This design was run with modified .lib files in place of the original ASAP7 PDK's. Gate delays, capacitances and power were changed (see the excerpt below), so these are not the results of the original ASAP7. The PDK's .lef, .gds and wire RC files are unchanged.

File: src/rtl/multicycle_datapath_pkg.sv
// Shared definitions for the multicycle MIPS-subset datapath:
// opcode/funct codes, FSM state encoding and ALU operation encoding.
package multicycle_datapath_pkg;

    localparam logic [5:0] OP_R    = 6'h00;
    localparam logic [5:0] OP_J    = 6'h02;
    localparam logic [5:0] OP_BEQ  = 6'h04;
    localparam logic [5:0] OP_ADDI = 6'h08;
    localparam logic [5:0] OP_LW   = 6'h23;
    localparam logic [5:0] OP_SW   = 6'h2B;

    localparam logic [5:0] FN_ADD = 6'h20;
    localparam logic [5:0] FN_SUB = 6'h22;
    localparam logic [5:0] FN_AND = 6'h24;
    localparam logic [5:0] FN_OR  = 6'h25;
    localparam logic [5:0] FN_SLT = 6'h2A;

    typedef enum logic [3:0] {
        FETCH,
        DECODE,
        EXEC,
        MEMRD,
        MEMWR,
        WB,
        BRANCH,
        JUMP,
        HALT
    } state_t;

    typedef enum logic [2:0] {
        ALU_ADD,
        ALU_SUB,
        ALU_AND,
        ALU_OR,
        ALU_SLT
    } alu_op_t;

endpackage

File: src/rtl/multicycle_datapath_if.sv
// Unified instruction/data memory port with a req/ready handshake.
// The CPU side is the master; the memory is the slave.
interface multicycle_datapath_if #(
    parameter int N = 32
);

    logic         req;
    logic         we;
    logic [N-1:0] addr;
    logic [N-1:0] wdata;
    logic [N-1:0] rdata;
    logic         ready;

    modport master (
        output req,
        output we,
        output addr,
        output wdata,
        input  rdata,
        input  ready
    );

    modport slave (
        input  req,
        input  we,
        input  addr,
        input  wdata,
        output rdata,
        output ready
    );

endinterface

File: src/rtl/multicycle_datapath_ctrl.sv
// Sequencing FSM: walks each instruction through its states and
// decodes opcode/funct into ALU operation and writeback selects.
module mc_controller
    import multicycle_datapath_pkg::*;
(
    input  logic       clk,
    input  logic       rst_n,
    input  logic [5:0] opcode,
    input  logic [5:0] funct,
    input  logic       hit,
    output state_t     state,
    output state_t     state_next,
    output alu_op_t    alu_op,
    output logic       use_imm,
    output logic       dst_rd,
    output logic       wb_mem,
    output logic       retire,
    output logic       halted
);

    logic is_r;
    logic is_lw;
    logic is_sw;
    logic is_addi;
    logic is_beq;
    logic is_j;
    logic r_ok;

    assign is_r    = opcode == OP_R;
    assign is_lw   = opcode == OP_LW;
    assign is_sw   = opcode == OP_SW;
    assign is_addi = opcode == OP_ADDI;
    assign is_beq  = opcode == OP_BEQ;
    assign is_j    = opcode == OP_J;

    assign use_imm = !is_r;
    assign dst_rd  = is_r;
    assign wb_mem  = is_lw;

    always_comb begin
        alu_op = ALU_ADD;
        r_ok   = 1'b1;
        unique case (funct)
            FN_ADD:  alu_op = ALU_ADD;
            FN_SUB:  alu_op = ALU_SUB;
            FN_AND:  alu_op = ALU_AND;
            FN_OR:   alu_op = ALU_OR;
            FN_SLT:  alu_op = ALU_SLT;
            default: r_ok   = 1'b0;
        endcase
        // Immediate forms (lw/sw/addi) always add.
        if (!is_r) begin
            alu_op = ALU_ADD;
        end
    end

    always_ff @(posedge clk or negedge rst_n) begin
        if (!rst_n) begin
            state <= FETCH;
        end else begin
            state <= state_next;
        end
    end

    always_comb begin
        state_next = state;
        unique case (state)
            FETCH: begin
                if (hit) state_next = DECODE;
            end
            DECODE: begin
                unique case (1'b1)
                    is_r:                      state_next = r_ok ? EXEC : HALT;
                    is_lw || is_sw || is_addi: state_next = EXEC;
                    is_beq:                    state_next = BRANCH;
                    is_j:                      state_next = JUMP;
                    default:                   state_next = HALT;
                endcase
            end
            EXEC: begin
                unique case (1'b1)
                    is_lw:   state_next = MEMRD;
                    is_sw:   state_next = MEMWR;
                    default: state_next = WB;
                endcase
            end
            MEMRD: begin
                if (hit) state_next = WB;
            end
            MEMWR: begin
                if (hit) state_next = FETCH;
            end
            WB:      state_next = FETCH;
            BRANCH:  state_next = FETCH;
            JUMP:    state_next = FETCH;
            HALT:    state_next = HALT;
            default: state_next = HALT;
        endcase
    end

    assign retire = (state == WB) || (state == BRANCH) || (state == JUMP)
                 || ((state == MEMWR) && hit);
    assign halted = state == HALT;

endmodule

File: src/rtl/multicycle_datapath.sv
// Multicycle MIPS-subset datapath: PC, IR, A/B/ALUOut/MDR holding
// registers and a 32-entry register file behind one shared memory port.
module multicycle_datapath
    import multicycle_datapath_pkg::*;
#(
    parameter int           N        = 32,
    parameter logic [N-1:0] RESET_PC = '0
) (
    input  logic                  clk,
    input  logic                  reset,
    multicycle_datapath_if.master mem,
    output logic [N-1:0]          pc,
    output logic                  retire,
    output logic                  halted
);

    state_t       state;
    state_t       state_next;
    alu_op_t      alu_op;
    logic         use_imm;
    logic         dst_rd;
    logic         wb_mem;
    logic         hit;
    logic         issue;

    logic [31:0]  ir;
    logic [N-1:0] a;
    logic [N-1:0] b;
    logic [N-1:0] alu_out;
    logic [N-1:0] mdr;
    logic [N-1:0] rf [32];

    logic [4:0]   rs;
    logic [4:0]   rt;
    logic [4:0]   rd;
    logic [4:0]   dst;
    logic [N-1:0] sext;
    logic [N-1:0] src_b;
    logic [N-1:0] alu_y;
    logic [N-1:0] pc_inc;
    logic [N-1:0] pc_next;
    logic [N-1:0] jump_pc;
    logic [N-1:0] wb_data;

    mc_controller u_ctrl (
        .clk        (clk),
        .rst_n      (reset),
        .opcode     (ir[31:26]),
        .funct      (ir[5:0]),
        .hit        (hit),
        .state      (state),
        .state_next (state_next),
        .alu_op     (alu_op),
        .use_imm    (use_imm),
        .dst_rd     (dst_rd),
        .wb_mem     (wb_mem),
        .retire     (retire),
        .halted     (halted)
    );

    assign hit     = mem.req && mem.ready;
    assign rs      = ir[25:21];
    assign rt      = ir[20:16];
    assign rd      = ir[15:11];
    assign dst     = dst_rd ? rd : rt;
    assign sext    = {{(N-16){ir[15]}}, ir[15:0]};
    assign src_b   = use_imm ? sext : b;
    assign pc_inc  = pc + N'(4);
    assign jump_pc = {pc[N-1:28], ir[25:0], 2'b00};
    assign wb_data = wb_mem ? mdr : alu_out;

    always_comb begin
        alu_y = '0;
        unique case (alu_op)
            ALU_ADD: alu_y = a + src_b;
            ALU_SUB: alu_y = a - src_b;
            ALU_AND: alu_y = a & src_b;
            ALU_OR:  alu_y = a | src_b;
            ALU_SLT: alu_y = {{(N-1){1'b0}}, $signed(a) < $signed(src_b)};
            default: alu_y = '0;
        endcase
    end

    always_comb begin
        pc_next = pc;
        unique case (state)
            FETCH:   if (hit) pc_next = pc_inc;
            BRANCH:  if (a == b) pc_next = alu_out;
            JUMP:    pc_next = jump_pc;
            default: ;
        endcase
    end

    // Requests are launched on entry to a memory state, so the address
    // is taken from the value the PC / ALU will hold in that state.
    assign issue = !mem.req && ((state_next == FETCH)
                             || (state_next == MEMRD)
                             || (state_next == MEMWR));

    always_ff @(posedge clk or negedge reset) begin
        if (!reset) begin
            mem.req   <= 1'b0;
            mem.we    <= 1'b0;
            mem.addr  <= '0;
            mem.wdata <= '0;
        end else if (hit) begin
            mem.req <= 1'b0;
            mem.we  <= 1'b0;
        end else if (issue) begin
            mem.req   <= 1'b1;
            mem.we    <= state_next == MEMWR;
            mem.addr  <= (state_next == FETCH) ? pc_next : alu_y;
            mem.wdata <= b;
        end
    end

    always_ff @(posedge clk or negedge reset) begin
        if (!reset) begin
            pc      <= RESET_PC;
            ir      <= '0;
            a       <= '0;
            b       <= '0;
            alu_out <= '0;
            mdr     <= '0;
        end else begin
            pc <= pc_next;
            unique case (state)
                FETCH: begin
                    if (hit) ir <= mem.rdata[31:0];
                end
                DECODE: begin
                    a       <= rf[rs];
                    b       <= rf[rt];
                    alu_out <= pc + (sext << 2);
                end
                EXEC: begin
                    alu_out <= alu_y;
                end
                MEMRD: begin
                    if (hit) mdr <= mem.rdata;
                end
                default: ;
            endcase
        end
    end

    // r0 is never written, so it keeps its reset value of zero.
    always_ff @(posedge clk or negedge reset) begin
        if (!reset) begin
            for (int i = 0; i < 32; i++) begin
                rf[i] <= '0;
            end
        end else if ((state == WB) && (dst != 5'd0)) begin
            rf[dst] <= wb_data;
        end
    end

endmodule
File: src/flat_wrapper.sv
// flat-port wrapper written by rule: the top's interface ports become plain ports
module multicycle_datapath_flat import multicycle_datapath_pkg::*;
#(
    parameter int           N        = 32,
    parameter logic [N-1:0] RESET_PC = '0
)
  (clk, reset, pc, retire, halted, mem_req, mem_we, mem_addr, mem_wdata, mem_rdata, mem_ready);
  multicycle_datapath_if #(.N(N)) mem_i ();
  input  logic clk;
  input  logic reset;
  output logic [N-1:0] pc;
  output logic retire;
  output logic halted;
  output wire logic [$bits(mem_i.req)-1:0] mem_req;
  output wire logic [$bits(mem_i.we)-1:0] mem_we;
  output wire logic [$bits(mem_i.addr)-1:0] mem_addr;
  output wire logic [$bits(mem_i.wdata)-1:0] mem_wdata;
  input wire logic [$bits(mem_i.rdata)-1:0] mem_rdata;
  input wire logic [$bits(mem_i.ready)-1:0] mem_ready;
  assign mem_req = mem_i.req;
  assign mem_we = mem_i.we;
  assign mem_addr = mem_i.addr;
  assign mem_wdata = mem_i.wdata;
  assign mem_i.rdata = mem_rdata;
  assign mem_i.ready = mem_ready;
  multicycle_datapath #(.N(N), .RESET_PC(RESET_PC)) u_core (.clk(clk), .reset(reset), .mem(mem_i), .pc(pc), .retire(retire), .halted(halted));
endmodule
File: config.mk
export PLATFORM = asap7
export DESIGN_NAME = multicycle_datapath_flat
export DESIGN_NICKNAME = d
export VERILOG_FILES = /design/src/rtl/multicycle_datapath_pkg.sv /design/src/rtl/multicycle_datapath_if.sv /design/src/rtl/multicycle_datapath_ctrl.sv /design/src/rtl/multicycle_datapath.sv /design/src/flat_wrapper.sv
export SDC_FILE = /design/constraint.sdc
export NUM_CORES = 2
export LEC_CHECK = 0
export ABC_AREA = 1
export BUFFER_PORTS_ARGS = -buffer_cell BUFx3_ASAP7_75t_R
export CAP_MARGIN = 20
export CORE_MARGIN = 1.2
export CORE_UTILIZATION = 50
export CORNER = WC
export DETAILED_ROUTE_END_ITERATION = 6
export PLACE_DENSITY = 0.69
export SKIP_CTS_REPAIR_TIMING = 1
export SLEW_MARGIN = 5
export SYNTH_ARGS = -nofsm -noshare
export SYNTH_HDL_FRONTEND = slang
export SYNTH_SLANG_ARGS = --single-unit
export WC_NLDM_LIB_FILES = /design/modified/asap7sc7p5t_AO_RVT_SS_nldm_211120.lib /design/modified/asap7sc7p5t_INVBUF_RVT_SS_nldm_220122.lib /design/modified/asap7sc7p5t_OA_RVT_SS_nldm_211120.lib /design/modified/asap7sc7p5t_SIMPLE_RVT_SS_nldm_211120.lib /design/modified/asap7sc7p5t_SEQ_RVT_SS_nldm_220123.lib
File: constraint.sdc
# times in ps, capacitances in fF
create_clock -name clk -period 2850 [get_ports clk]
set_input_delay 285 -clock clk [delete_from_list [all_inputs] [get_ports clk]]
set_output_delay 285 -clock clk [all_outputs]
set_load 2 [all_outputs]
File: asap7_excerpts/config.mk
# Excerpt of asap7/config.mk
# The design's config.mk overrides what is set with ?=.
export DONT_USE_CELLS          = *x1p*_ASAP7* *xp*_ASAP7*
export DONT_USE_CELLS          += SDF* ICG*
export MIN_ROUTING_LAYER       ?= M2
export MIN_CLK_ROUTING_LAYER   ?= M4
export MAX_ROUTING_LAYER       ?= M7
File: asap7_excerpts/tech.lef
# Excerpt of asap7/lef/asap7_tech_1x_201209.lef
LAYER M1
  TYPE ROUTING ;
  DIRECTION VERTICAL ;
  PITCH 0.036 ;
  WIDTH 0.018 ;
END M1
LAYER M2
  TYPE ROUTING ;
  DIRECTION HORIZONTAL ;
  WIDTH 0.018 ;
  PITCH 0.045 0.036 ;
END M2
LAYER M3
  TYPE ROUTING ;
  DIRECTION VERTICAL ;
  PITCH 0.036 ;
  WIDTH 0.018 ;
END M3
LAYER M4
  TYPE ROUTING ;
  DIRECTION HORIZONTAL ;
  PITCH 0.048 ;
  WIDTH 0.024 ;
END M4
LAYER M5
  TYPE ROUTING ;
  DIRECTION VERTICAL ;
  PITCH 0.048 ;
  WIDTH 0.024 ;
END M5
LAYER M6
  TYPE ROUTING ;
  DIRECTION HORIZONTAL ;
  PITCH 0.064 ;
  WIDTH 0.032 ;
END M6
LAYER M7
  TYPE ROUTING ;
  DIRECTION VERTICAL ;
  PITCH 0.064 ;
  WIDTH 0.032 ;
  TYPE ROUTING ;
  DIRECTION VERTICAL ;
END M7
# Excerpt of asap7/lef/asap7sc7p5t_28_R_1x_220121a.lef
SITE asap7sc7p5t
  CLASS CORE ;
  SIZE 0.054 BY 0.270 ;
END asap7sc7p5t
File: asap7_excerpts/setRC.tcl
# Excerpt of asap7/setRC.tcl
# Resistance in kohm and capacitance in fF, per um of wire. Final timing uses extracted values instead.
set_layer_rc -layer M2 -resistance 4.62311E-02 -capacitance 1.84542E-01
set_layer_rc -layer M3 -resistance 3.63251E-02 -capacitance 1.53955E-01
set_layer_rc -layer M4 -resistance 2.03083E-02 -capacitance 1.89434E-01
set_layer_rc -layer M5 -resistance 1.93005E-02 -capacitance 1.71593E-01
set_layer_rc -layer M6 -resistance 1.18619E-02 -capacitance 1.76146E-01
set_layer_rc -layer M7 -resistance 1.25311E-02 -capacitance 1.47030E-01
set_wire_rc -signal -resistance 3.23151E-02 -capacitance 1.73323E-01
set_wire_rc -clock -resistance 5.13971E-02 -capacitance 1.44549E-01
File: asap7_excerpts/modified/cells.lib
/* modified .lib: these are not the original PDK's values */
/* Excerpt of the modified library that the flow read. Cells: for some kinds of gate, the type with
   the most total area after synthesis. Some cells of the worst setup path after layout are
   included. Delay tables are given for some arcs of that path, cut to the rows and columns near its
   slews and loads. Of an arc's conditions, only those that set its delay on the path are kept.
   Further tables are examples, with their first few index points only. Units and nominal
   conditions, the same in each file, are given once. Other cells, attributes and tables are
   omitted. */
/* /design/modified/asap7sc7p5t_AO_RVT_SS_nldm_211120.lib (modified) */
library (asap7sc7p5t_AO_RVT_SS_nldm_211120) {
  delay_model : table_lookup;
  capacitive_load_unit (1,ff);
  leakage_power_unit : "1pW";
  time_unit : "1ps";
  voltage_unit : "1V";
  nom_voltage : 0.63;
  lu_table_template (delay_template_7x7_x1) {
    variable_1 : input_net_transition;
    variable_2 : total_output_net_capacitance;
  }
  cell (AO21x1_ASAP7_75t_R) {
    area : 0.08748;
    leakage_power () {
      value : 925.431;
    }
    pin (Y) {
      direction : output;
      function : "(A1 * A2) + (B)";
      max_capacitance : 46.08;
    }
    pin (A1) {
      direction : input;
      capacitance : 0.586537;
      rise_capacitance : 0.586537;
      fall_capacitance : 0.578048;
    }
    pin (A2) {
      direction : input;
      capacitance : 0.602207;
      rise_capacitance : 0.601936;
      fall_capacitance : 0.602207;
    }
    pin (B) {
      direction : input;
      capacitance : 0.603221;
      rise_capacitance : 0.598889;
      fall_capacitance : 0.603221;
    }
  }
  cell (AOI22x1_ASAP7_75t_R) {
    area : 0.1458;
    pin (Y) {
      direction : output;
      function : "(!A1 * !B1) + (!A1 * !B2) + (!A2 * !B1) + (!A2 * !B2)";
      max_capacitance : 46.08;
      timing () {
        related_pin : "A1";
        timing_sense : negative_unate;
        timing_type : combinational;
        when : "(A2 * !B1 * B2)";
        cell_fall (delay_template_7x7_x1) {
          index_1 ("80, 160, 320");
          index_2 ("0.72, 1.44");
          values ( \
            "35.1073, 42.6881", \
            "46.0901, 56.2957", \
            "60.6858, 74.7033" \
          );
        }
      }
    }
    pin (A1) {
      direction : input;
      capacitance : 1.12593;
      rise_capacitance : 1.12593;
      fall_capacitance : 1.11101;
    }
    pin (A2) {
      direction : input;
      capacitance : 1.27918;
      rise_capacitance : 1.27918;
      fall_capacitance : 1.27867;
    }
    pin (B1) {
      direction : input;
      capacitance : 1.02729;
      rise_capacitance : 1.02729;
      fall_capacitance : 1.024;
    }
    pin (B2) {
      direction : input;
      capacitance : 1.18372;
      rise_capacitance : 1.17276;
      fall_capacitance : 1.18372;
    }
  }
}
/* /design/modified/asap7sc7p5t_INVBUF_RVT_SS_nldm_220122.lib (modified) */
library (asap7sc7p5t_INVBUF_RVT_SS_nldm_211120) {
  lu_table_template (delay_template_7x7_x1) {
    variable_1 : input_net_transition;
    variable_2 : total_output_net_capacitance;
  }
  cell (BUFx2_ASAP7_75t_R) {
    area : 0.0729;
    leakage_power () {
      value : 1282.41;
    }
    pin (Y) {
      direction : output;
      function : "A";
      max_capacitance : 92.16;
    }
    pin (A) {
      direction : input;
      capacitance : 0.39507;
      rise_capacitance : 0.39507;
      fall_capacitance : 0.394973;
    }
  }
  cell (BUFx6f_ASAP7_75t_R) {
    area : 0.1458;
    pin (Y) {
      direction : output;
      function : "A";
      max_capacitance : 184.32;
      timing () {
        related_pin : "A";
        timing_sense : positive_unate;
        timing_type : combinational;
        cell_fall (delay_template_7x7_x1) {
          index_1 ("20, 40, 80");
          index_2 ("23.04, 46.08, 92.16");
          values ( \
            "65.5316, 91.6275, 143.143", \
            "74.9002, 100.99, 152.31", \
            "89.9057, 116.011, 167.311" \
          );
        }
      }
    }
    pin (A) {
      direction : input;
      capacitance : 0.873007;
      rise_capacitance : 0.873007;
      fall_capacitance : 0.872056;
    }
  }
  cell (INVx1_ASAP7_75t_R) {
    area : 0.04374;
    leakage_power () {
      value : 784.945;
    }
    pin (Y) {
      direction : output;
      function : "!A";
      max_capacitance : 46.08;
    }
    pin (A) {
      direction : input;
      capacitance : 0.64243;
      rise_capacitance : 0.64243;
      fall_capacitance : 0.641704;
    }
  }
  cell (INVx2_ASAP7_75t_R) {
    area : 0.05832;
    pin (Y) {
      direction : output;
      function : "!A";
      max_capacitance : 92.16;
      timing () {
        related_pin : "A";
        timing_sense : negative_unate;
        timing_type : combinational;
        cell_rise (delay_template_7x7_x1) {
          index_1 ("160, 320");
          index_2 ("2.88, 5.76, 11.52");
          values ( \
            "60.4159, 86.4005, 124.853", \
            "79.6801, 115.797, 168.822" \
          );
        }
      }
    }
    pin (A) {
      direction : input;
      capacitance : 1.23139;
      rise_capacitance : 1.23139;
      fall_capacitance : 1.22949;
    }
  }
}
/* /design/modified/asap7sc7p5t_OA_RVT_SS_nldm_211120.lib (modified) */
library (asap7sc7p5t_OA_RVT_SS_nldm_211120) {
  lu_table_template (delay_template_7x7_x1) {
    variable_1 : input_net_transition;
    variable_2 : total_output_net_capacitance;
  }
  cell (OA211x2_ASAP7_75t_R) {
    area : 0.11664;
    leakage_power () {
      value : 1571.3;
    }
    pin (Y) {
      direction : output;
      function : "(A1 * B * C) + (A2 * B * C)";
      max_capacitance : 92.16;
    }
    pin (A1) {
      direction : input;
      capacitance : 0.466094;
      rise_capacitance : 0.463556;
      fall_capacitance : 0.466094;
    }
    pin (A2) {
      direction : input;
      capacitance : 0.495845;
      rise_capacitance : 0.495845;
      fall_capacitance : 0.495382;
    }
    pin (B) {
      direction : input;
      capacitance : 0.37589;
      rise_capacitance : 0.37589;
      fall_capacitance : 0.370733;
    }
    pin (C) {
      direction : input;
      capacitance : 0.386411;
      rise_capacitance : 0.386411;
      fall_capacitance : 0.379317;
    }
  }
  cell (OAI21x1_ASAP7_75t_R) {
    area : 0.11664;
    pin (Y) {
      direction : output;
      function : "(!A1 * !A2) + (!B)";
      max_capacitance : 46.08;
      timing () {
        related_pin : "B";
        timing_sense : negative_unate;
        timing_type : combinational;
        when : "(!A1 * A2)";
        cell_rise (delay_template_7x7_x1) {
          index_1 ("40, 80");
          index_2 ("2.88, 5.76, 11.52");
          values ( \
            "35.1572, 47.6151, 71.2214", \
            "47.3081, 64.5558, 90.393" \
          );
        }
      }
    }
    pin (A1) {
      direction : input;
      capacitance : 1.05909;
      rise_capacitance : 1.05909;
      fall_capacitance : 1.04903;
    }
    pin (A2) {
      direction : input;
      capacitance : 0.900598;
      rise_capacitance : 0.900598;
      fall_capacitance : 0.898674;
    }
    pin (B) {
      direction : input;
      capacitance : 1.20259;
      rise_capacitance : 1.20164;
      fall_capacitance : 1.20259;
    }
  }
}
/* /design/modified/asap7sc7p5t_SIMPLE_RVT_SS_nldm_211120.lib (modified) */
library (asap7sc7p5t_SIMPLE_RVT_SS_nldm_211120) {
  lu_table_template (delay_template_7x7_x1) {
    variable_1 : input_net_transition;
    variable_2 : total_output_net_capacitance;
  }
  power_lut_template (power_template_7x7_x1) {
    variable_1 : input_transition_time;
    variable_2 : total_output_net_capacitance;
  }
  cell (AND2x2_ASAP7_75t_R) {
    area : 0.08748;
    leakage_power () {
      value : 1309.91;
    }
    pin (Y) {
      direction : output;
      function : "(A * B)";
      max_capacitance : 92.16;
      timing () {
        related_pin : "B";
        timing_sense : positive_unate;
        timing_type : combinational;
        cell_rise (delay_template_7x7_x1) {
          index_1 ("40, 80");
          index_2 ("1.44, 2.88");
          values ( \
            "56.3825, 64.509", \
            "69.6508, 78.0172" \
          );
        }
      }
    }
    pin (A) {
      direction : input;
      capacitance : 0.460921;
      rise_capacitance : 0.460921;
      fall_capacitance : 0.450269;
    }
    pin (B) {
      direction : input;
      capacitance : 0.5051;
      rise_capacitance : 0.504585;
      fall_capacitance : 0.5051;
    }
  }
  cell (FAx1_ASAP7_75t_R) {
    area : 0.20412;
    pin (CON) {
      direction : output;
      function : "(!A * !B) + (!A * !CI) + (!B * !CI)";
      max_capacitance : 46.08;
    }
    pin (SN) {
      direction : output;
      function : "(A * B * !CI) + (A * !B * CI) + (!A * B * CI) + (!A * !B * !CI)";
      max_capacitance : 46.08;
      timing () {
        related_pin : "B";
        timing_sense : non_unate;
        timing_type : combinational;
        cell_rise (delay_template_7x7_x1) {
          index_1 ("80, 160, 320");
          index_2 ("0.72, 1.44, 2.88");
          values ( \
            "110.247, 143.306, 204.787", \
            "135.843, 174.127, 241.452", \
            "171.755, 216.285, 296.391" \
          );
        }
      }
    }
    pin (A) {
      direction : input;
      capacitance : 1.64779;
      rise_capacitance : 1.64779;
      fall_capacitance : 1.64456;
    }
    pin (B) {
      direction : input;
      capacitance : 1.80297;
      rise_capacitance : 1.80198;
      fall_capacitance : 1.80297;
    }
    pin (CI) {
      direction : input;
      capacitance : 1.36818;
      rise_capacitance : 1.36367;
      fall_capacitance : 1.36818;
    }
  }
  cell (MAJx2_ASAP7_75t_R) {
    area : 0.13122;
    leakage_power () {
      value : 2529.21;
    }
    pin (Y) {
      direction : output;
      function : "(A * B) + (A * C) + (B * C)";
      max_capacitance : 92.16;
    }
    pin (A) {
      direction : input;
      capacitance : 0.544762;
      rise_capacitance : 0.544482;
      fall_capacitance : 0.544762;
    }
    pin (B) {
      direction : input;
      capacitance : 1.02531;
      rise_capacitance : 1.01707;
      fall_capacitance : 1.02531;
    }
    pin (C) {
      direction : input;
      capacitance : 0.864969;
      rise_capacitance : 0.864969;
      fall_capacitance : 0.863296;
    }
  }
  cell (NAND2x1_ASAP7_75t_R) {
    area : 0.08748;
    leakage_power () {
      value : 795.522;
    }
    pin (Y) {
      direction : output;
      function : "(!A) + (!B)";
      max_capacitance : 46.08;
      timing () {
        related_pin : "A";
        timing_sense : negative_unate;
        timing_type : combinational;
        cell_rise (delay_template_7x7_x1) {
          index_1 ("40, 80, 160");
          index_2 ("1.44, 2.88, 5.76");
          values ( \
            "42.9566, 55.595, 79.6657", \
            "58.1063, 74.3468, 99.9076", \
            "79.0698, 101.153, 135.837" \
          );
        }
      }
      internal_power () {
        related_pin : "B";
        rise_power (power_template_7x7_x1) {
          index_1 ("5, 10, 20");
          index_2 ("0.72, 1.44");
          values ( \
            "0.105287, 0.10858", \
            "0.100963, 0.105087", \
            "0.0976052, 0.0998294" \
          );
        }
      }
    }
    pin (A) {
      direction : input;
      capacitance : 0.73067;
      rise_capacitance : 0.73067;
      fall_capacitance : 0.705012;
    }
    pin (B) {
      direction : input;
      capacitance : 0.730311;
      rise_capacitance : 0.730238;
      fall_capacitance : 0.730311;
    }
  }
  cell (NOR2x1_ASAP7_75t_R) {
    area : 0.08748;
    leakage_power () {
      value : 1244.33;
    }
    pin (Y) {
      direction : output;
      function : "(!A * !B)";
      max_capacitance : 46.08;
      timing () {
        related_pin : "A";
        timing_sense : negative_unate;
        timing_type : combinational;
        cell_rise (delay_template_7x7_x1) {
          index_1 ("40, 80");
          index_2 ("1.44, 2.88");
          values ( \
            "43.8163, 59.1446", \
            "53.3459, 71.6864" \
          );
        }
      }
      internal_power () {
        related_pin : "B";
        rise_power (power_template_7x7_x1) {
          index_1 ("5, 10, 20");
          index_2 ("0.72, 1.44");
          values ( \
            "0.168319, 0.170769", \
            "0.163806, 0.166745", \
            "0.160166, 0.162556" \
          );
        }
      }
    }
    pin (A) {
      direction : input;
      capacitance : 0.799174;
      rise_capacitance : 0.776128;
      fall_capacitance : 0.799174;
    }
    pin (B) {
      direction : input;
      capacitance : 0.812306;
      rise_capacitance : 0.812306;
      fall_capacitance : 0.810841;
    }
  }
  cell (OR3x1_ASAP7_75t_R) {
    area : 0.08748;
    leakage_power () {
      value : 937.357;
    }
    pin (Y) {
      direction : output;
      function : "(A) + (B) + (C)";
      max_capacitance : 46.08;
      timing () {
        related_pin : "A";
        timing_sense : positive_unate;
        timing_type : combinational;
        cell_rise (delay_template_7x7_x1) {
          index_1 ("5, 10, 20");
          index_2 ("0.72, 1.44, 2.88");
          values ( \
            "28.2987, 35.4677, 49.2052", \
            "30.8641, 38.0684, 51.8706", \
            "35.9803, 43.1464, 56.7917" \
          );
        }
      }
    }
    pin (A) {
      direction : input;
      capacitance : 0.620572;
      rise_capacitance : 0.620572;
      fall_capacitance : 0.619736;
    }
    pin (B) {
      direction : input;
      capacitance : 0.57732;
      rise_capacitance : 0.569869;
      fall_capacitance : 0.57732;
    }
    pin (C) {
      direction : input;
      capacitance : 0.577909;
      rise_capacitance : 0.567814;
      fall_capacitance : 0.577909;
    }
  }
  cell (TIEHIx1_ASAP7_75t_R) {
    area : 0.04374;
    leakage_power () {
      value : 0.778679;
    }
    pin (H) {
      direction : output;
      function : "1";
    }
  }
  cell (XOR2x2_ASAP7_75t_R) {
    area : 0.16038;
    leakage_power () {
      value : 1876.17;
    }
    pin (Y) {
      direction : output;
      function : "(A * !B) + (!A * B)";
      max_capacitance : 92.16;
      timing () {
        related_pin : "A";
        timing_sense : positive_unate;
        timing_type : combinational;
        when : "!B";
        cell_rise (delay_template_7x7_x1) {
          index_1 ("5, 10");
          index_2 ("1.44, 2.88");
          values ( \
            "52.1585, 61.7992", \
            "54.4584, 64.0785" \
          );
        }
      }
    }
    pin (A) {
      direction : input;
      capacitance : 0.787947;
      rise_capacitance : 0.728662;
      fall_capacitance : 0.787947;
    }
    pin (B) {
      direction : input;
      capacitance : 0.838075;
      rise_capacitance : 0.838075;
      fall_capacitance : 0.830631;
    }
  }
}
/* /design/modified/asap7sc7p5t_SEQ_RVT_SS_nldm_220123.lib (modified) */
library (asap7sc7p5t_SEQ_RVT_SS_nldm_220123) {
  lu_table_template (delay_template_7x7) {
    variable_1 : input_net_transition;
    variable_2 : total_output_net_capacitance;
  }
  power_lut_template (passive_power_template_7x1) {
    variable_1 : input_transition_time;
  }
  cell (DFFASRHQNx1_ASAP7_75t_R) {
    area : 0.37908;
    leakage_power () {
      value : 2562.81;
    }
    pin (QN) {
      direction : output;
      function : "IQN";
      max_capacitance : 46.08;
      timing () {
        related_pin : "CLK";
        timing_sense : non_unate;
        timing_type : rising_edge;
        cell_fall (delay_template_7x7) {
          index_1 ("10, 20, 40");
          index_2 ("2.88, 5.76, 11.52");
          values ( \
            "142.763, 170.486, 214.634", \
            "147.735, 175.47, 219.591", \
            "157.068, 184.785, 228.953" \
          );
        }
      }
    }
    pin (CLK) {
      direction : input;
      capacitance : 0.425302;
      rise_capacitance : 0.425302;
      fall_capacitance : 0.424728;
      internal_power () {
        when : "(!D * !RESETN * !SETN * !QN)";
        rise_power (passive_power_template_7x1) {
          index_1 ("5, 10");
          values ( \
            "0.18255, 0.181199" \
          );
        }
      }
    }
    pin (D) {
      direction : input;
      capacitance : 0.517255;
      rise_capacitance : 0.517255;
      fall_capacitance : 0.511259;
    }
    pin (RESETN) {
      direction : input;
      capacitance : 0.689944;
      rise_capacitance : 0.689944;
      fall_capacitance : 0.687045;
    }
    pin (SETN) {
      direction : input;
      capacitance : 1.00588;
      rise_capacitance : 1.00588;
      fall_capacitance : 1.00538;
    }
    ff (IQN,IQNN) {
      clear : "!SETN";
      clocked_on : "CLK";
      next_state : "!D";
      preset : "!RESETN";
    }
  }
}
# results with the modified .lib
# Cells and area after synthesis, for the excerpt's cell types
# cell count area_um2
set synth_cells_by_type {}
lappend synth_cells_by_type {DFFASRHQNx1 1254 475.366}
lappend synth_cells_by_type {NAND2x1 1491 130.433}
lappend synth_cells_by_type {NOR2x1 1118 97.803}
lappend synth_cells_by_type {AO21x1 999 87.393}
lappend synth_cells_by_type {OA211x2 518 60.420}
lappend synth_cells_by_type {BUFx2 766 55.841}
lappend synth_cells_by_type {INVx1 919 40.197}
lappend synth_cells_by_type {OAI21x1 261 30.443}
lappend synth_cells_by_type {OR3x1 86 7.523}
lappend synth_cells_by_type {AND2x2 82 7.173}
lappend synth_cells_by_type {XOR2x2 42 6.736}
lappend synth_cells_by_type {MAJx2 13 1.706}
lappend synth_cells_by_type {BUFx6f 9 1.312}
lappend synth_cells_by_type {AOI22x1 8 1.166}
lappend synth_cells_by_type {FAx1 5 1.021}
lappend synth_cells_by_type {INVx2 8 0.467}
lappend synth_cells_by_type {TIEHIx1 1 0.044}
lappend synth_cells_by_type {{other types (28)} 1780 221.849}
lappend synth_cells_by_type {total 9360 1226.892}

# Cell delays on the worst setup path of the routed design
# With extracted wires. A load is pins plus wire; the timer also models wire resistance, so a delay can differ from the table's value at that load.
dict set report layout_path_start {
  path_type {flip-flop to flip-flop}
  launch_clk_at_ps 187.8
}
# cell pins edges input_wire_delay_ps input_slew_ps output_load_fF cell_delay_ps out_arrival_ps
set layout_arcs {}
lappend layout_arcs {DFFASRHQNx1 {CLK to QN} {rise to fall} 0.0 28.9 4.18 164.2 352.0}
lappend layout_arcs {NAND2x2 {A to Y} {fall to rise} 0.2 100.9 13.33 116.1 468.3}
lappend layout_arcs {INVx4 {A to Y} {rise to fall} 1.6 159.9 1.01 31.3 501.2}
lappend layout_arcs {BUFx6f {A to Y} {fall to fall} 0.1 39.2 51.61 96.8 598.1}
lappend layout_arcs {NAND2x2 {A to Y} {fall to rise} 1.5 145.2 22.01 175.2 774.8}
lappend layout_arcs {NAND2x2 {B to Y} {rise to fall} 2.8 255.7 1.06 38.8 816.3}
lappend layout_arcs {BUFx6f {A to Y} {fall to fall} 0.1 62.0 45.26 84.2 900.6}
lappend layout_arcs {INVx2 {A to Y} {fall to rise} 42.7 181.6 4.96 82.4 1025.7}
lappend layout_arcs {OAI21x1 {A2 to Y} {rise to fall} 0.2 109.7 2.93 54.1 1080.0}
lappend layout_arcs {NAND2x1 {B to Y} {fall to rise} 0.2 84.4 6.87 107.1 1187.4}
lappend layout_arcs {NAND2x1 {B to Y} {rise to fall} 0.7 154.7 1.75 53.6 1241.7}
lappend layout_arcs {INVx1 {A to Y} {fall to rise} 0.1 66.9 1.70 46.2 1288.1}
lappend layout_arcs {NAND2x1 {B to Y} {rise to fall} 0.1 55.9 2.25 40.1 1328.3}
lappend layout_arcs {NOR2x1 {A to Y} {fall to rise} 0.3 47.3 2.00 51.7 1380.2}
lappend layout_arcs {AND2x2 {B to Y} {rise to rise} 0.1 70.1 1.27 65.3 1445.6}
lappend layout_arcs {OAI21x1 {B to Y} {rise to fall} 0.1 27.0 2.24 31.9 1477.7}
lappend layout_arcs {NAND2x1 {A to Y} {fall to rise} 0.3 48.8 2.25 53.8 1531.7}
lappend layout_arcs {AOI221x1 {B2 to Y} {rise to fall} 0.3 64.4 2.40 70.4 1602.4}
lappend layout_arcs {FAx1 {B to SN} {fall to rise} 0.3 123.1 1.33 154.3 1757.1}
lappend layout_arcs {AOI22x1 {A1 to Y} {rise to fall} 0.2 141.3 1.32 51.4 1808.7}
lappend layout_arcs {OAI21x1 {B to Y} {fall to rise} 0.1 74.9 4.76 56.0 1864.8}
lappend layout_arcs {NOR2x1 {B to Y} {rise to fall} 1.6 106.0 1.02 54.5 1920.9}
lappend layout_arcs {OAI21x1 {A2 to Y} {fall to rise} 0.1 76.3 0.56 33.5 1954.5}
dict set report layout_capture {
  arrival_ps 1954.5
  t_required_ps 2992.2
  slack_ps 1037.7
}

# results with the modified .lib
==> results.sh <==
export IMPL_max_slew_margin_rel=0.119
export IMPL_clk_pin_slew_ps=29
export IMPL_nets=10300
export IMPL_top_level_ports=135
export IMPL_worst_path_max_fanout=47
export IMPL_place_area_um2=1280
export IMPL_drive_above_1_share=0.187
export IMPL_root_buffer="BUFx16f"
export IMPL_num_rows=182
export IMPL_dp_hpwl_mm=26.2
export IMPL_cp_data_arrival_time_ps=1955
export IMPL_outcome="finished clean"
export IMPL_dp_cells=10600
export IMPL_route_detailed_drc=0
export IMPL_die_h_um=51.9
export IMPL_grt_pass1_wl_mm=55.3
export IMPL_drt_wirelength_per_cell_um=3.67
export IMPL_synth_top_cell_by_area="DFFASRHQNx1"
export IMPL_setup_viol_count_final=0
export IMPL_start_kind="flip-flop"
export IMPL_clock_fmax_mhz=552
export IMPL_ys_seq_elements=1254
export IMPL_synth_top_area_frac=0.387
export IMPL_criticalPathCategory="reg -> reg"
export IMPL_period_minus_slack_ps=1812
export IMPL_syn_area_um2=1230
export IMPL_fin_skew_ps=17.8
export IMPL_slew_violations=0
export IMPL_synthCells=9360
export IMPL_synth_distinct_cells=45
export IMPL_setup_tns_final_ps=0
export IMPL_worst_slew_pin_slew_ps=282
export IMPL_gp_congestion=0.684
export IMPL_clockBufferDepth=3
export IMPL_drtPass1Iterations=6
export IMPL_final_cells=10800
export IMPL_async_flop_share=1.00
export IMPL_grt_max_degree=73
export IMPL_grt_setup_unrepaired="no"
export IMPL_syn2layout_area_growth_pct=8.78
export IMPL_netlist_top_cells_count="NAND2x1, DFFASRHQNx1, NOR2x1"
export IMPL_nFillCells=12200
export IMPL_hp_class="in -> async"
export IMPL_viasPerCell=9.07
export IMPL_cts_tree="done"
export IMPL_diodes=0
export IMPL_grtUsageTotal=0.169
export IMPL_grt_remaining_overflow=0
export IMPL_yosysMostFrequentCell="NAND2x1"
export IMPL_drt_iter0_drc=3137
export IMPL_via_count=98000
export IMPL_p_leak_nw=9960
export IMPL_finalCritPeriodShare=0.636
export IMPL_ir_drop_uv=739
export IMPL_numCtsBuffers=90
export IMPL_worstPathRequired_ps=2992
export IMPL_synthTopCellsByArea="DFFASRHQNx1, NAND2x1, NOR2x1"
export IMPL_core_area_um2=2430
export IMPL_numClockSinks=1254
export IMPL_cts_max_level=3
export IMPL_routed_wl_mm=39.6
export IMPL_io_buffers=134
export IMPL_p_per_area_nw_per_um2=1480
export IMPL_dieWidth_um=51.9
export IMPL_end_kind="flip-flop"
export IMPL_synth_seq_area_share=0.387
export IMPL_dieArea_um2=2700
export IMPL_finalHoldViolCount=0
export IMPL_avgSynthCellArea_um2=0.131
export IMPL_finalInstanceArea_um2=1330
export IMPL_ant_nets=0
export IMPL_ys_warn_count=1
export IMPL_clkLatencyLatePin_ps=190
export IMPL_max_cap_violations=0
export IMPL_synth_flop_cell="DFFASRHQNx1"
export IMPL_grt_pass1_vias=82500
export IMPL_start_util=0.505
-- flip-flops by register name, summed over array words and instances (netlist names) --
name	count
u_core.mem.wdata	32
u_core.mem.addr	32
u_core.ir	32
u_core.a	32
u_core.rf	992
u_core.mem.req	1
u_core.pc	32
u_core.alu_out	32
u_core.mdr	32
u_core.mem.we	1
u_core.u_ctrl.state	4
u_core.b	32
-- metal layers --
layer / wire length, µm / part of all wire / track usage / up-vias
M7: 16 / 0.00040 / 0.000631 / -
M6: 24 / 0.00061 / 0.000272 / 8
M5: 1720 / 0.043 / 0.0461 / 27
M4: 7370 / 0.19 / 0.0680 / 1003
M3: 18800 / 0.48 / 0.340 / 10400
M2: 11700 / 0.29 / 0.377 / 54300
M1: - / - / - / 32300
-- power breakdown --
part / total, W / internal (W) / switching (W)
sequential: 0.000315 / 0.000262 / 0.0000512
clock: 0.000397 / 0.000243 / 0.000154
combinational: 0.00126 / 0.000383 / 0.000873
-- worst paths after layout --
check                              startpoint                  end  slack, ps  cells past startpoint
setup / recovery                u_core.ir[28]  u_core.mem.addr[31]       1038                     22
hold / removal                          reset       u_core.rf[257]         90                      1
setup reg to reg                u_core.ir[28]  u_core.mem.addr[31]       1038                     22
hold reg to reg            u_core.mem.addr[7]   u_core.mem.addr[7]        125                      1
max in group asynchronous               reset       u_core.rf[374]       1981                      6
min in group clk           u_core.mem.addr[7]   u_core.mem.addr[7]        125                      1
-- cell type report --
cell class | count | area [µm²] | area share
clock buffer | 134 | 47.7 | 0.0357
clock inverter | 27 | 2.76 | 0.00206
inverter | 932 | 41.7 | 0.0312
multi-input combinational | 6358 | 649 | 0.486
sequential | 1254 | 475 | 0.356
tap | 456 | 13.3 | 0.00996
tie | 1254 | 54.9 | 0.0411
timing repair buffer | 393 | 49.6 | 0.0372
-- cell usage in the layout, fill, tap and decap left out, types with 5 or more instances in the layout --
cell type and n:
AND2x2 82, AND3x1 78, AND4x1 10, AND5x1 5, AO21x1 999, AO221x1 446
AO22x1 10, AO32x1 92, AOI21x1 107, AOI22x1 8, BUFx16f 9, BUFx24 93
BUFx3 133, BUFx4 12, BUFx6f 279, DFFASRHQNx1 1254, FAx1 5, INVx1 901
INVx2 26, INVx3 6, INVx4 20, MAJx2 13, NAND2x1 1491, NAND2x2 41
NAND3x1 128, NOR2x1 1118, NOR2x2 5, NOR3x1 7, OA211x2 518, OA21x2 591
OAI21x1 261, OAI22x1 143, OR2x2 20, OR3x1 86, OR4x1 5, TIEHIx1 1254
XNOR2x2 39, XOR2x2 42
-- critical path, cell delays in order (launching register included) --
cell and delay, ps:
DFFASRHQNx1 164, NAND2x2 116, INVx4 31, BUFx6f 97
NAND2x2 175, NAND2x2 39, BUFx6f 84, INVx2 82
OAI21x1 54, NAND2x1 107, NAND2x1 54, INVx1 46
NAND2x1 40, NOR2x1 52, AND2x2 65, OAI21x1 32
NAND2x1 54, AOI221x1 70, FAx1 154, AOI22x1 51
OAI21x1 56, NOR2x1 54, OAI21x1 34
-- logic make-up (layout without fill, tap and decap cells) --
| group | Yosys count | after routing | synth area share |
|---|---|---|---|
| compound gates | 3180 | 3180 | 0.286 |
| xor+xnor | 81 | 81 | 0.0106 |
| simple gates | 3079 | 3079 | 0.230 |
| buf+inv | 1747 | 1486 | 0.0833 |
| flops | 1254 | 1254 | 0.387 |
| other cells | 1 | 1254 | 0.0000357 |
| fa+ha+maj | 18 | 18 | 0.00222 |
-- through the flow --
stage | worst slack (ps) | total power [W] | hold slack (ps) | util
detailed placement | 1110 | 0.00155 | 123 | 0.528
floorplan | 1571 | 0.00126 | 111 | -
global placement | 1099 | 0.00154 | 122 | 0.528
finish | 1038 | 0.00198 | 90.1 | 0.549
CTS | 1104 | 0.00194 | 67.5 | 0.549
global route | 996 | 0.00202 | 75.7 | 0.549
(Power assumes the default switching activity.)
